## config.mk

```make
export PLATFORM = asap7
export DESIGN_NAME = apb_master_arbiter
export DESIGN_NICKNAME = d
export VERILOG_FILES = /design/src/rtl/apb_master_arbiter.sv
export SDC_FILE = /design/constraint.sdc
export NUM_CORES = 1
export LEC_CHECK = 0
export BUFFER_PORTS_ARGS = -buffer_cell BUFx2_ASAP7_75t_R
export CAP_MARGIN = 10
export CORE_ASPECT_RATIO = 0.6
export CORE_MARGIN = 1.5
export CORE_UTILIZATION = 30
export CORNER = TC
export DETAILED_ROUTE_END_ITERATION = 10
export GPL_ROUTABILITY_DRIVEN = 0
export HOLD_SLACK_MARGIN = 12.0
export MAX_ROUTING_LAYER = M5
export PLACE_DENSITY = 0.63
export SLEW_MARGIN = 5
export SYNTH_ARGS = -nofsm -noshare
export SYNTH_HDL_FRONTEND = slang
export SYNTH_SLANG_ARGS = --single-unit
export TNS_END_PERCENT = 100
```

## constraint.sdc

```tcl
# times in ps, capacitances in fF
create_clock -name PCLK -period 1200 [get_ports PCLK]
set_input_delay 120 -clock PCLK [delete_from_list [all_inputs] [get_ports PCLK]]
set_output_delay 120 -clock PCLK [all_outputs]
set_load 10 [all_outputs]
```

## src/rtl/apb_master_arbiter.sv

```systemverilog
// Round-robin arbiter that shares one APB bridge among NREQ requesters.
// Each winning request is latched into command registers, issued to the
// bridge with a single-cycle MTRANS pulse, and completed with a DONE pulse
// once the bridge reports PENABLE && PREADY.
module apb_master_arbiter #(
    parameter int NREQ       = 2,
    parameter int ADDR_WIDTH = 32,
    parameter int DATA_WIDTH = 32,
    parameter int COMP       = 4,
    parameter int TIMEOUT    = 16
) (
    input  logic                           PCLK,
    input  logic                           PRESET,
    input  logic [NREQ-1:0]                REQ,
    input  logic [NREQ-1:0]                REQ_WRITE,
    input  logic [NREQ*COMP-1:0]           REQ_SEL,
    input  logic [NREQ*ADDR_WIDTH-1:0]     REQ_ADDR,
    input  logic [NREQ*(DATA_WIDTH-12)-1:0] REQ_WDATA,
    output logic [NREQ-1:0]                GNT,
    output logic [NREQ-1:0]                DONE,
    output logic [DATA_WIDTH-1:0]          RDATA,
    output logic                           MTRANS,
    output logic                           MWRITE,
    output logic [COMP-1:0]                MSELx,
    output logic [ADDR_WIDTH-1:0]          MADDR,
    output logic [DATA_WIDTH-13:0]         MWDATA,
    input  logic [DATA_WIDTH-1:0]          MRDATA,
    input  logic                           PENABLE,
    input  logic                           PREADY,
    output logic                           TIMEOUT_ERR
);

    localparam int WD = DATA_WIDTH - 12;
    localparam int IW = $clog2(NREQ);
    localparam int CW = $clog2(TIMEOUT + 1);

    localparam logic [1:0] ST_IDLE  = 2'd0;
    localparam logic [1:0] ST_ISSUE = 2'd1;
    localparam logic [1:0] ST_WAIT  = 2'd2;
    localparam logic [1:0] ST_CPL   = 2'd3;

    logic [1:0]            state;
    logic [NREQ-1:0]       gnt;
    logic [IW-1:0]         last_grant;
    logic [IW-1:0]         winner;
    logic                  cmd_write;
    logic [COMP-1:0]       cmd_sel;
    logic [ADDR_WIDTH-1:0] cmd_addr;
    logic [WD-1:0]         cmd_wdata;
    logic [DATA_WIDTH-1:0] rdata;
    logic [CW-1:0]         wait_cnt;
    logic                  timeout_err;

    // Per-requester views of the flattened request buses.
    logic [COMP-1:0]       sel_arr   [NREQ];
    logic [ADDR_WIDTH-1:0] addr_arr  [NREQ];
    logic [WD-1:0]         wdata_arr [NREQ];

    for (genvar g = 0; g < NREQ; g++) begin : g_unpack
        assign sel_arr[g]   = REQ_SEL[g*COMP +: COMP];
        assign addr_arr[g]  = REQ_ADDR[g*ADDR_WIDTH +: ADDR_WIDTH];
        assign wdata_arr[g] = REQ_WDATA[g*WD +: WD];
    end

    int unsigned     base;
    int unsigned     pick;
    logic            found;
    logic [NREQ-1:0] rotated;

    // Round-robin search: rotate REQ so the requester after last_grant sits
    // at bit 0, take the first set bit, then map it back to a requester index.
    always_comb begin
        base    = 32'(last_grant) + 32'd1;
        rotated = NREQ'({REQ, REQ} >> base);
        found   = 1'b0;
        pick    = 0;
        for (int unsigned k = 0; k < NREQ; k++) begin
            if (!found && ((rotated >> k) & NREQ'(1)) != '0) begin
                found = 1'b1;
                pick  = base + k;
                if (pick >= NREQ) begin
                    pick = pick - NREQ;
                end
            end
        end
        winner = IW'(pick);
    end

    // Transaction FSM, command latching, read capture and WAIT timeout tracking.
    always_ff @(posedge PCLK or posedge PRESET) begin
        if (PRESET) begin
            state       <= ST_IDLE;
            gnt         <= '0;
            last_grant  <= IW'(NREQ - 1);
            cmd_write   <= 1'b0;
            cmd_sel     <= '0;
            cmd_addr    <= '0;
            cmd_wdata   <= '0;
            rdata       <= '0;
            wait_cnt    <= '0;
            timeout_err <= 1'b0;
        end else begin
            case (state)
                ST_IDLE: begin
                    if (|REQ) begin
                        cmd_write  <= REQ_WRITE[winner];
                        cmd_sel    <= sel_arr[winner];
                        cmd_addr   <= addr_arr[winner];
                        cmd_wdata  <= wdata_arr[winner];
                        gnt        <= NREQ'(1) << winner;
                        last_grant <= winner;
                        state      <= ST_ISSUE;
                    end
                end
                ST_ISSUE: begin
                    wait_cnt <= '0;
                    state    <= ST_WAIT;
                end
                ST_WAIT: begin
                    if (PENABLE && PREADY) begin
                        rdata <= MRDATA;
                        state <= ST_CPL;
                    end else if (wait_cnt != CW'(TIMEOUT)) begin
                        wait_cnt <= wait_cnt + 1'b1;
                        if (wait_cnt == CW'(TIMEOUT - 1)) begin
                            timeout_err <= 1'b1;
                        end
                    end
                end
                ST_CPL: begin
                    gnt   <= '0;
                    state <= ST_IDLE;
                end
                default: begin
                    state <= ST_IDLE;
                end
            endcase
        end
    end

    assign GNT         = gnt;
    assign DONE        = (state == ST_CPL) ? gnt : '0;
    assign MTRANS      = (state == ST_ISSUE);
    assign MWRITE      = cmd_write;
    assign MSELx       = cmd_sel;
    assign MADDR       = cmd_addr;
    assign MWDATA      = cmd_wdata;
    assign RDATA       = rdata;
    assign TIMEOUT_ERR = timeout_err;

endmodule

```

# Yosys cells after proc, flatten, opt, wreduce, memory -nomap -nowiden
# Index checks and enable logic that the tools add are counted.
[op_classes]
order_cmp = 4
bitwise_logic = 2
n_mux = 25
n_eq_ne = 9
div = 0
add_sub_neg = 5
reduce_logical = 13
shifts = 2
n_mul = 0
[ops]
columns = ["operator", "count"]
rows = [
  ["two-way mux 32 bit", 3],
  ["two-way mux 20 bit", 3],
  ["two-way mux 4 bit", 3],
  ["two-way mux 5 bit", 2],
  ["case mux 5 bit (2 select lines)", 1],
  ["two-way mux 2 bit", 4],
  ["inequality test 2 bit (second input constant)", 4],
  ["case mux 2 bit (4 select lines)", 1],
  ["AND reduction 2 bit", 4],
  ["two-way mux 1 bit", 7],
  ["adder 5 x 1 -> 5 bit (second input constant)", 1],
  ["== test 5 x 4 -> 1 bit (second input constant)", 1],
  ["inequality test 5 bit (second input constant)", 1],
  ["== test 2 bit (second input constant)", 2],
  ["greater-or-equal comparator 2 bit (second input constant)", 2],
  ["case mux 2 bit (2 select lines)", 1],
  ["AND reduction 4 bit", 1],
  ["nonzero test 2 bit", 2],
  [">> shifter 4 x 2 -> 2 bit", 1],
  ["adder 2 x 1 -> 3 bit (second input constant)", 1],
  ["greater-or-equal comparator 3 x 2 -> 1 bit (second input constant)", 1],
  ["AND reduction 3 bit", 1],
  ["adder 1 x 1 -> 2 bit (second input constant)", 1],
  ["== test 2 x 1 -> 1 bit (second input constant)", 1],
  ["other kinds (9)", 11],
]
[totals]
wordCells = 70
ramBits = 0
latchBits = 0
memories = 0
inputBits = 152
out_inout_bits = 95
reg_bits = 100
mem_bits_ro = 0

# Depth between registers and ports, before layout
# Gate-level depths: netlist (run 1).
[logic_depth]
ltp_word = 10
depth_mapped = 7
mapped_depth_nobuf = 5

# Worst setup path after synthesis (run 1)
# Ideal clock, no wire load.
[synth_timing]
path_kind = "reg-to-output"
from = "register state[1]"
to = "output DONE[0]"
path_stages_with_launch = 3
setup_slack_ps = 916.2
t_required_ps = 1080.0
arrival_ps = 163.8
path_buffers = 0
path_cell_list = "DFFASRHQNx1 > OR3x1 > INVx1"
[synth_via]
elab_chain_len = 2
[synth_rtl]
columns = ["element", "line", "text"]
rows = [
  ["from (decl)", "42", "logic [1:0] state;"],
  ["from (signal assigned)", "92", "state <= ST_IDLE;"],
  ["from (signal assigned)", "112", "state <= ST_ISSUE;"],
  ["from (signal assigned)", "117", "state <= ST_WAIT;"],
  ["== test 2 bit", "142", "assign DONE = (state == ST_CPL) ? gnt : '0;"],
  ["two-way mux 2 bit", "142", ""],
  ["to (decl)", "20", "output logic [NREQ-1:0] DONE,"],
]
# No other way between the ends.

# Final worst setup path (run 1)
[layout_timing]
from = "register last_grant"
to = "register cmd_wdata[0] (netlist: MWDATA[0])"
[layout_via]
elab_chain_len = 10
word_cells_on_any_way = 18
classes_between = "4 x add/sub; 2 x order compare; 1 x shift; 8 x mux; 1 x bitwise; 2 x reduce/logical"
[layout_rtl]
columns = ["element", "line", "text"]
rows = [
  ["from (decl)", "44", "logic [IW-1:0] last_grant;"],
  ["from (signal assigned)", "94", "last_grant <= IW'(NREQ - 1);"],
  ["from (signal assigned)", "111", "last_grant <= winner;"],
  ["adder 1 x 1 -> 2 bit *", "73", "base = 32'(last_grant) + 32'd1;"],
  ["branches (longest 4 deep; another with adder 2 x 1 -> 3 bit)", "--", ""],
  ["two-way mux 1 bit *", "78", "if (!found && ((rotated >> k) & NREQ'(1)) != '0) begin"],
  ["inverter 1 -> 2 bit (not written as such) *", "109", "cmd_wdata <= wdata_arr[winner];"],
  ["two-way mux 20 bit (not written as such) * (3 in a row)", "109", ""],
  ["to (signal assigned)", "109", ""],
  ["to (decl)", "49", "logic [WD-1:0] cmd_wdata;"],
]
# Mark *: on every way between the ends. The select of a mux whose other input is x is not followed.
# A chain may end at the register's enable or synchronous reset.

==> out/results.ini, run 1 <==
[critical_path]
start_kind=register
cp_num_cells=4
worst_ep_arrival_time_ps=538
r2r-end=MWDATA[0]$_DFFE_PP0P_
critPathTopFamily=compound AO/OA/AOI/OAI gates
crit_path_end_kind=register
path_buf_inv=1
critical_path_required_ps=1262
crit_type=register to register
cp-startpoint=last_grant$_DFFE_PP1P_
cp_max_fo=42
r2r-start=last_grant$_DFFE_PP1P_
endpoint=MWDATA[0]$_DFFE_PP0P_
worst_path_largest_cell_delay_ps=148
r2r_cells=4
reg2reg_setup_slack_ps=724
slowest_stage=DFFASRHQNx1
path_cells=OAI21x1, BUFx3, NOR2x2, AO221x1

[finish]
final_area_um2=98.6
syn2layout_area_growth_pct=30.7
layout.cells.most_common=BUFx2
n_fill_cell=1298
drive_above_1_share_pct=47.8
mostFrequentLayoutCells=BUFx2 (247), DFFASRHQNx1 (100), TIEHIx1 (100), INVx1 (98), OA21x2 (69)
num_antenna_cells=0
fin_util_pct=39.8
fin_cells=943
final_net_count=1001

[power_and_ir_drop]
internal_power_uw=321
leakagePower_nw=66.5
pwr-share-comb_pct=61.2
p_sw_uw=336
pwr-share-clk_pct=8.4
p_sw_share_pct=51.2
finalPower_uw=657
ir_drop_mv=1.78
p_seq_share_pct=30.4
pwr_density_cell_nw_per_um2=6660

[place]
place_worst_setup_slack_ps=716
port_buffers=246
dp.cells=928
placed_area_um2=97.0
dpl.hpwl_mm=1.67

[synth]
synth_cell_types=31
synth.top_cell.area_share_pct=50.3
synth.largest_area_cell=DFFASRHQNx1
synth_area_leaders=DFFASRHQNx1 (50%), OA21x2 (9.3%), INVx1 (5.7%), OA211x2 (5.1%), NAND2x1 (4.8%)
post_synth.cell_area_avg_um2=0.143
syn_inst=528
yosysWarningCount=1
seq_area_frac_synth_pct=50.3
syn_area_um2=75.4
ys_ff_latch=100

[timing]
whs_ps=55.3
slew_headroom_pct=21.6
tightest_slew_ps=251
rsz0062_at_grt=false
fin_setup_tns_ps=0
hold_violations=0
fin_crit_ps=476
finalSetupViolCount=0
final.setup.worst_slack_ps=724
fin_skew_ps=5.59
drv_slew=0
period_share_pct=39.7
fmax_mhz=2100

[clock_network]
cts_hold_buf=0
clockBufferDepth=2
htree_num_levels=3
clock_latency_ps=69
cts.sinks=100
cts_setup_buffers=0
clk_pin_slew_ps=29
cts-buffers-inserted=9
post_cts_resized=0
clock-root-buffer=BUFx4
cts_tree=built

[die]
core_um2=248
dieWidth_um=23.5
dieArea_um2=359
dieHeight_um=15.3
rows=45
start_util_pct=30.4
io_pins=247

[routing]
avgViaCountPerCell=6.61
vias=6230
ant_nets=0
first_pass_iters=4
drc=0
routedWlPerCell_um=2.32
first_iter_violations=225
routed_wl_mm=2.19

[global_routing]
first_global_vias=5599
grt_max_degree=71
grt_usage_pct=9.39
grt_overflow_total=0
grt_pass1_wl_mm=3.19

[flow_run]
maxCapViolations=0

[run_status]
status=finished clean

[hold_path]
hp-class=register to register

[cell families after synthesis]
logic type / share of synthesized area [%]
simple gates: 13.6
compound gates: 25.0
flops: 50.3
other cells: 0.0580
xor+xnor: 0.213
buf+inv: 10.8
[metal layers]
| metal | global-route usage, % | vias to the layer above | routed length (um) |
|---|---|---|---|
| M1 | - | 2282 | - |
| M2 | 17.1 | 3322 | 894 |
| M3 | 11.7 | 454 | 868 |
| M4 | 3.23 | 172 | 223 |
| M5 | 3.86 | 0 | 199 |
| M6 | - | 0 | 0 |
| M7 | - | - | 0 |
[synthesized netlist by cell type]
| cell type | n |
|---|---|
| NOR2x2 | 1 |
| AOI21x1 | 2 |
| BUFx6f | 7 |
| AND2x4 | 1 |
| AO21x1 | 37 |
| AND4x1 | 1 |
| INVx2 | 2 |
| OAI21x1 | 2 |
| BUFx3 | 13 |
| OR4x1 | 1 |
| AND2x2 | 1 |
| NOR2x1 | 3 |
| INVx1 | 99 |
| NOR3x1 | 1 |
| OA211x2 | 33 |
| OR3x1 | 4 |
| BUFx2 | 18 |
| AOI22x1 | 2 |
| AO32x1 | 1 |
| XNOR2x2 | 1 |
| OAI22x1 | 1 |
| DFFASRHQNx1 | 100 |
| BUFx12f | 1 |
| OA21x2 | 69 |
| OR2x2 | 33 |
| NAND3x1 | 1 |
| AO221x1 | 24 |
| TIEHIx1 | 1 |
| AO211x2 | 1 |
| NAND2x1 | 41 |
| AND3x1 | 26 |
[worst min-delay path by stage]
stage | startpoint | endpoint | cells after the start
floorplan | TIMEOUT_ERR$_DFFE_PP0P_ | TIMEOUT_ERR$_DFFE_PP0P_ | 1
global placement | TIMEOUT_ERR$_DFFE_PP0P_ | TIMEOUT_ERR$_DFFE_PP0P_ | 1
detailed placement | TIMEOUT_ERR$_DFFE_PP0P_ | TIMEOUT_ERR$_DFFE_PP0P_ | 1
CTS | TIMEOUT_ERR$_DFFE_PP0P_ | TIMEOUT_ERR$_DFFE_PP0P_ | 1
global route | TIMEOUT_ERR$_DFFE_PP0P_ | TIMEOUT_ERR$_DFFE_PP0P_ | 1
finish | TIMEOUT_ERR$_DFFE_PP0P_ | TIMEOUT_ERR$_DFFE_PP0P_ | 1
[flip-flops by register name, indices dropped and copies added (netlist names)]
register and flops:
RDATA 32, MSELx 4, last_grant 1, MWRITE 1
TIMEOUT_ERR 1, GNT 2, state 2, MADDR 32
wait_cnt 5, MWDATA 20
[final cells by class]
type	instances	area (um2)	area share, %
flip-flops and latches	100	37.9	38.5
multi-input cells	287	29.3	29.7
repair buffers	250	18.3	18.5
inverters	101	4.48	4.54
tie cells	100	4.37	4.44
well taps	90	2.62	2.66
clock buffers	12	1.37	1.39
clock inverters	3	0.248	0.251
[power groups by stage]
stage                     sequential (mW)  clock [mW]  combinational (mW)
after floorplan                     0.195           0               0.344
after global placement              0.202           0               0.404
after detailed placement            0.203           0               0.404
after CTS                           0.200      0.0565               0.405
after global routing                0.203      0.0597               0.416
final                               0.200      0.0550               0.402
No activity file was read; power rests on OpenSTA's default activity.
==> run 2: changes to the inputs <==
--- a/config.mk
+++ b/config.mk
@@ -5,6 +5,7 @@
 export SDC_FILE = /design/constraint.sdc
 export NUM_CORES = 1
 export LEC_CHECK = 0
+export ABC_AREA = 1
 export BUFFER_PORTS_ARGS = -buffer_cell BUFx2_ASAP7_75t_R
 export CAP_MARGIN = 10
 export CORE_ASPECT_RATIO = 0.6
@@ -15,7 +16,7 @@
 export GPL_ROUTABILITY_DRIVEN = 0
 export HOLD_SLACK_MARGIN = 12.0
 export MAX_ROUTING_LAYER = M5
-export PLACE_DENSITY = 0.63
+export PLACE_DENSITY = 0.64
 export SLEW_MARGIN = 5
 export SYNTH_ARGS = -nofsm -noshare
 export SYNTH_HDL_FRONTEND = slang
==> constraint.sdc (replaced) <==
# times in ps, capacitances in fF
create_clock -name PCLK -period 429 [get_ports PCLK]
set_input_delay 42.9 -clock PCLK [delete_from_list [all_inputs] [get_ports PCLK]]
set_output_delay 42.9 -clock PCLK [all_outputs]
set_load 10 [all_outputs]
==> run 2 against run 1 <==
Die area rose by 7.7%. Non-clock buffer count up 127. Combinational power rose to 3.2 times the previous value. Clock skew down 1.4 ps.
==> out/results.ini, run 2 <==
[timing]
drv_slew=0  ; unchanged
period_share_pct=73.1  ; +33 points
finalSetupViolCount=0  ; unchanged
tightest_slew_ps=199  ; -52.0 ps
rsz0062_at_grt=false
hold_violations=0  ; unchanged
fin_skew_ps=4.21  ; -1.38 ps
fmax_mhz=3190  ; +52%
slew_headroom_pct=37.9  ; +16 points
fin_setup_tns_ps=0  ; unchanged
fin_crit_ps=314  ; -163 ps

[clock_network]
cts_tree=built
post_cts_resized=0  ; unchanged
clk_pin_slew_ps=22  ; -8 ps
htree_num_levels=3  ; unchanged
clock_latency_ps=58  ; -10 ps
clock-root-buffer=BUFx8
cts-buffers-inserted=9  ; unchanged
cts.sinks=100  ; unchanged
clockBufferDepth=2  ; unchanged

[die]
core_um2=271  ; +9.1%
dieArea_um2=386  ; +7.7%
rows=47  ; +4.4%
io_pins=247  ; unchanged
start_util_pct=30.4  ; about the same
dieWidth_um=24.4  ; +3.9%
dieHeight_um=15.8  ; +3.6%

[power_and_ir_drop]
pwr_density_cell_nw_per_um2=17500  ; +160%
leakagePower_nw=77.8  ; +17%
ir_drop_mv=6.83  ; +280%

[routing]
first_iter_violations=138  ; -39%
routed_wl_mm=2.18  ; -0.27%
avgViaCountPerCell=5.77  ; -13%
vias=6711  ; +7.7%
routedWlPerCell_um=1.87  ; -19%
drc=0  ; unchanged
ant_nets=0  ; unchanged
first_pass_iters=2  ; -2

[synth]
ys_ff_latch=100  ; unchanged
synth_cell_types=24  ; -23%
synth.top_cell.area_share_pct=46.0  ; -4.2 points
syn_inst=612  ; +16%
ys.flop_type=DFFASRHQNx1
syn_area_um2=82.4  ; +9.2%
synth.largest_area_cell=DFFASRHQNx1
synthTopCellsByCount=INVx1 (128), DFFASRHQNx1 (100), AOI21x1 (95)
post-synth-top-count-cell=INVx1
synth_area_leaders=DFFASRHQNx1 (46%), AOI21x1 (13%), NAND2x1 (7.8%), INVx1 (6.8%), NOR2x1 (6.8%)
async_flop_share_pct=100  ; unchanged
yosysWarningCount=1  ; unchanged
post_synth.cell_area_avg_um2=0.135  ; -5.8%
seq_area_frac_synth_pct=46.0  ; -4.2 points

[finish]
final_net_count=1217  ; +22%
mostFrequentLayoutCells=BUFx2 (369), INVx1 (127), DFFASRHQNx1 (100), TIEHIx1 (100), AOI21x1 (95)
layout.cells.most_common=BUFx2
num_antenna_cells=0  ; unchanged
fin_util_pct=43.2  ; +3.5 points
syn2layout_area_growth_pct=42.1
drive_above_1_share_pct=43.3  ; -4.6 points

[critical_path]
start_kind=register
cp_num_cells=6  ; +2
crit_path_end_kind=register
cp_max_fo=23  ; -45%
path_buf_inv=2  ; +1
worst_ep_arrival_time_ps=355  ; -183 ps
r2r_cells=6  ; +2
critPathTopFamily=compound AO/OA/AOI/OAI gates
path_cells=NAND2x1, AO21x2, BUFx3, AND2x2, AOI21x1, BUFx2
slowest_stage=DFFASRHQNx1
crit_type=register to register
critical_path_required_ps=471  ; -791 ps
worst_path_largest_cell_delay_ps=80  ; -68 ps

[place]
port_buffers=246  ; unchanged
dpl.hpwl_mm=1.67  ; -0.19%

[global_routing]
grt_pass1_wl_mm=3.39  ; +6.0%
grt_usage_pct=8.96  ; -0.43 points
grt_overflow_total=0  ; unchanged
grt_max_degree=84  ; +18%
first_global_vias=6486  ; +16%

[flow_run]
maxCapViolations=0  ; unchanged

[run_status]
status=finished clean

[hold_path]
hp-class=primary input to register
hold_depth=3  ; +2

## run 2: worst register-to-register path: stages (launching register included)
cell and delay, ps:
DFFASRHQNx1 80, NAND2x1 21, AO21x2 69, BUFx3 63
AND2x2 34, AOI21x1 11, BUFx2 19
## run 2: repair_timing
item	4_1_cts	5_1_grt
hold endpoints to repair	91	0
hold buffers	123	0
setup buffers	0	0
setup endpoints to repair	0	0
## run 2: cells by family (layout without fill, tap and decap cells)
logic type | Yosys count | in the layout | synth area share [%]
buf+inv | 165 | 524 | 11.4
compound gates | 164 | 164 | 22.5
flops | 100 | 100 | 46.0
simple gates | 182 | 182 | 20.1
other cells | 1 | 100 | 0.0531
## run 2: power breakdown
group | internal, mW | switching, mW | leakage (nW) | total, mW
registers | 0.464 | 0.0812 | 17.5 | 0.546
logic | 0.419 | 0.880 | 57.0 | 1.30
clock network | 0.0853 | 0.116 | 3.35 | 0.202
total | 0.969 | 1.08 | 77.8 | 2.05
## run 2: metrics by stage
step / setup WS (ps) / std cells / power, mW / cell area [um2] / hold slack, ps
2_1_floorplan: 4.77 / 711 / 1.56 / 86.7 / 50.8
3_3_place_gp: 136 / 1025 / 1.78 / 105 / 62.4
3_5_place_dp: 130 / 1025 / 1.78 / 105 / 62.6
4_1_cts: 117 / 1164 / 2.06 / 117 / 16.6
5_1_grt: 102 / 1164 / 2.13 / 117 / 15.8
6_report: 115 / 1164 / 2.05 / 117 / 19.3
## run 2: worst paths after layout
| path | startpoint | to | slack [ps] |
|---|---|---|---|
| max | state[0]$_DFFE_PP0P_ | MADDR[14]$_DFFE_PP0P_ | 115 |
| min | MRDATA[22] | RDATA[22]$_DFFE_PP0P_ | 19 |
| max reg2reg | state[0]$_DFFE_PP0P_ | MADDR[14]$_DFFE_PP0P_ | 115 |
| min reg2reg | GNT[0]$_DFFE_PP0P_ | GNT[0]$_DFFE_PP0P_ | 62 |
| max in group asynchronous | PRESET | RDATA[16]$_DFFE_PP0P_ | 275 |
| min in group asynchronous | PRESET | RDATA[26]$_DFFE_PP0P_ | 22 |
## run 2: layer usage
metal | vias up | wire, um | GRT usage (%)
M3 | 413 | 856 | 11.3
M4 | 142 | 253 | 3.70
M1 | 2655 | - | -
M7 | - | 0 | -
M5 | 0 | 156 | 2.76
M6 | 0 | 0 | -
M2 | 3501 | 913 | 16.5
## run 2: cell type report
class                           instances  area (um2)
Inverter                              131        5.83
Clock inverter                          7        1.44
Sequential cell                       100        37.9
Tap cell                               94        2.74
Timing Repair Buffer                  377        28.1
Clock buffer                            9        1.57
Fill cell                            1378         154
Multi-Input combinational cell        346        35.1
Tie cell                              100        4.37
==> run 3: changes to the inputs <==
--- a/config.mk
+++ b/config.mk
@@ -16,7 +16,7 @@
 export GPL_ROUTABILITY_DRIVEN = 0
 export HOLD_SLACK_MARGIN = 12.0
 export MAX_ROUTING_LAYER = M5
-export PLACE_DENSITY = 0.64
+export PLACE_DENSITY = 0.62
 export SLEW_MARGIN = 5
 export SYNTH_ARGS = -nofsm -noshare
 export SYNTH_HDL_FRONTEND = slang
==> constraint.sdc (replaced) <==
# times in ps, capacitances in fF
create_clock -name PCLK -period 300 [get_ports PCLK]
set_input_delay 30 -clock PCLK [delete_from_list [all_inputs] [get_ports PCLK]]
set_output_delay 30 -clock PCLK [all_outputs]
set_load 10 [all_outputs]
==> run 3 against run 2 <==
Design area up 8.9%. Sequential power is 43% higher. Combinational power is 46% higher. Critical path depth is the same. Die area is the same. Worst setup slack lost 100 ps. Power grew 45%. Register-to-register slack worse by 100 ps. Critical path type unchanged. Highest routed layer unchanged.
==> out/results.ini, run 3 (synthesis results as in run 2) <==
[run_status]
status=finished clean

[routing]
ant_nets=0  ; unchanged
wl_m3_um=973  ; +14%
wl_m2_um=904  ; -0.99%
avgViaCountPerCell=5.62  ; -2.4%
drc=0  ; unchanged
routed_wl_mm=2.30  ; +5.6%
first_iter_violations=91  ; -34%
first_pass_iters=4  ; +2
wl_m4_um=274  ; +8.3%
vias=7368  ; +9.8%
routedWlPerCell_um=1.76  ; -6.2%

[timing]
tightest_slew_ps=137  ; -61.6 ps
fin_crit_ps=287  ; -26.2 ps
rsz0062_at_grt=false
slew_headroom_pct=57.1  ; +19 points
drv_slew=0  ; unchanged
fin_setup_tns_ps=0  ; unchanged
finalSetupViolCount=0  ; unchanged
hold_violations=0  ; unchanged
whs_ps=13.2  ; -6.09 ps
fin_skew_ps=4.19  ; -0.0225 ps
period_share_pct=95.8  ; +23 points
fmax_mhz=3480  ; +9.1%

[global_routing]
grt_pass1_wl_mm=3.45  ; +2.0%
first_global_vias=6878  ; +6.0%
grt_overflow_total=0  ; unchanged
grt_usage_pct=9.13  ; +0.17 points
grt_max_degree=53  ; -37%

[power_and_ir_drop]
leakagePower_nw=88.2  ; +13%
finalPower_mw=2.97  ; +45%
pwr_density_cell_nw_per_um2=23300  ; +33%
ir_drop_mv=8.72  ; +28%

[clock_network]
htree_num_levels=3  ; unchanged
cts.sinks=100  ; unchanged
cts-buffers-inserted=9  ; unchanged
clk_pin_slew_ps=19  ; -2 ps
clock-root-buffer=BUFx8
clock_latency_ps=58  ; about the same
cts_tree=built
clockBufferDepth=2  ; unchanged
cts_setup_buffers=0  ; unchanged
post_cts_resized=0  ; unchanged

[critical_path]
start_kind=register
critical_path_required_ps=340  ; -131 ps
worst_ep_arrival_time_ps=327  ; -28 ps
cp_max_fo=41  ; +78%
crit_type=register to register
crit_path_end_kind=register

[die]
dieArea_um2=386  ; unchanged
rows=47  ; unchanged
dieHeight_um=15.8  ; unchanged
dieWidth_um=24.4  ; unchanged
io_pins=247  ; unchanged
core_um2=271  ; unchanged
start_util_pct=30.4  ; unchanged

[finish]
syn2layout_area_growth_pct=54.7
multi_input_area_um2=35.1  ; unchanged
final_net_count=1363  ; +12%
regArea_um2=37.9  ; unchanged
num_antenna_cells=0  ; unchanged
mostFrequentLayoutCells=BUFx2 (507), INVx1 (127), DFFASRHQNx1 (100), TIEHIx1 (100), AOI21x1 (95)
drive_above_1_share_pct=50.1  ; +6.8 points
n_fill_cell=1392  ; +1.0%
layout.cells.most_common=BUFx2

[hold_path]
hp-class=primary input to register

[place]
port_buffers=246  ; unchanged
dpl.hpwl_mm=1.70  ; +1.6%

[flow_run]
maxCapViolations=0  ; unchanged

run 3: cell count changes in the layout (fill, tap and decap cells not counted):
cell       previous run  this run
INVx8                 1         0
BUFx10                1         2
BUFx8                 9        10
INVx4                 1         2
BUFx2               369       507
BUFx3                 1         9
CKINVDCx8             2         0
INVx5                 1         0
INVx3                 1         2
run 3: through the flow:
step                      area [um2]  worst slack (ps)  cells  util (%)
after global placement           106              41.3   1033      39.1
after floorplan                 86.7              49.6    711         -
after detailed placement         106              42.2   1033      39.1
final                            127              12.7   1310      47.1
after CTS                        124              20.7   1261      45.8
after global routing             127              8.03   1310      47.1
run 3: report_power, final:
part | internal, mW | switching [mW]
logic | 0.630 | 1.27
registers | 0.664 | 0.118
clock network | 0.138 | 0.149
run 3: layout make-up:
class / count / area share, %
tie cells: 100 / 3.43
multi-input cells: 346 / 27.5
flip-flops and latches: 100 / 29.7
inverters: 131 / 4.58
clock inverters: 5 / 0.561
well taps: 94 / 2.15
clock buffers: 11 / 1.53
repair buffers: 523 / 30.5
run 3: layer usage:
layer	vias to the layer above	part of all wire (%)	global-route usage, %
M1	2947	-	-
M2	3853	39	16.0
M3	424	42	12.1
M4	144	12	3.87
M5	0	6.5	2.77
M6	0	0	-
M7	-	0	-
run 3: worst paths after layout:
check | slack [ps] | depth (start not counted) | to | startpoint
max in group asynchronous | 186 | 4 | RDATA[13]$_DFFE_PP0P_ | PRESET
worst min-delay path | 13 | 5 | MWDATA[4]$_DFFE_PP0P_ | REQ_WDATA[24]
worst min register to register | 65 | 1 | GNT[0]$_DFFE_PP0P_ | GNT[0]$_DFFE_PP0P_
worst max-delay path | 13 | 6 | MADDR[24]$_DFFE_PP0P_ | state[0]$_DFFE_PP0P_
min in group asynchronous | 15 | 3 | MADDR[3]$_DFFE_PP0P_ | PRESET
worst max register to register | 13 | 6 | MADDR[24]$_DFFE_PP0P_ | state[0]$_DFFE_PP0P_
run 3: critical path, stage by stage, from the launching register on:
cell,delay [ps]
DFFASRHQNx1,79
NAND2x1,20
AO21x2,36
BUFx6f,30
AND2x2,43
AOI21x1,12
BUFx2,20
run 3: timing repair:
| item | 4_1_cts | 5_1_grt |
|---|---|---|
| setup endpoints to repair | 0 | 0 |
| hold buffers | 212 | 49 |
| hold endpoints to repair | 125 | 73 |
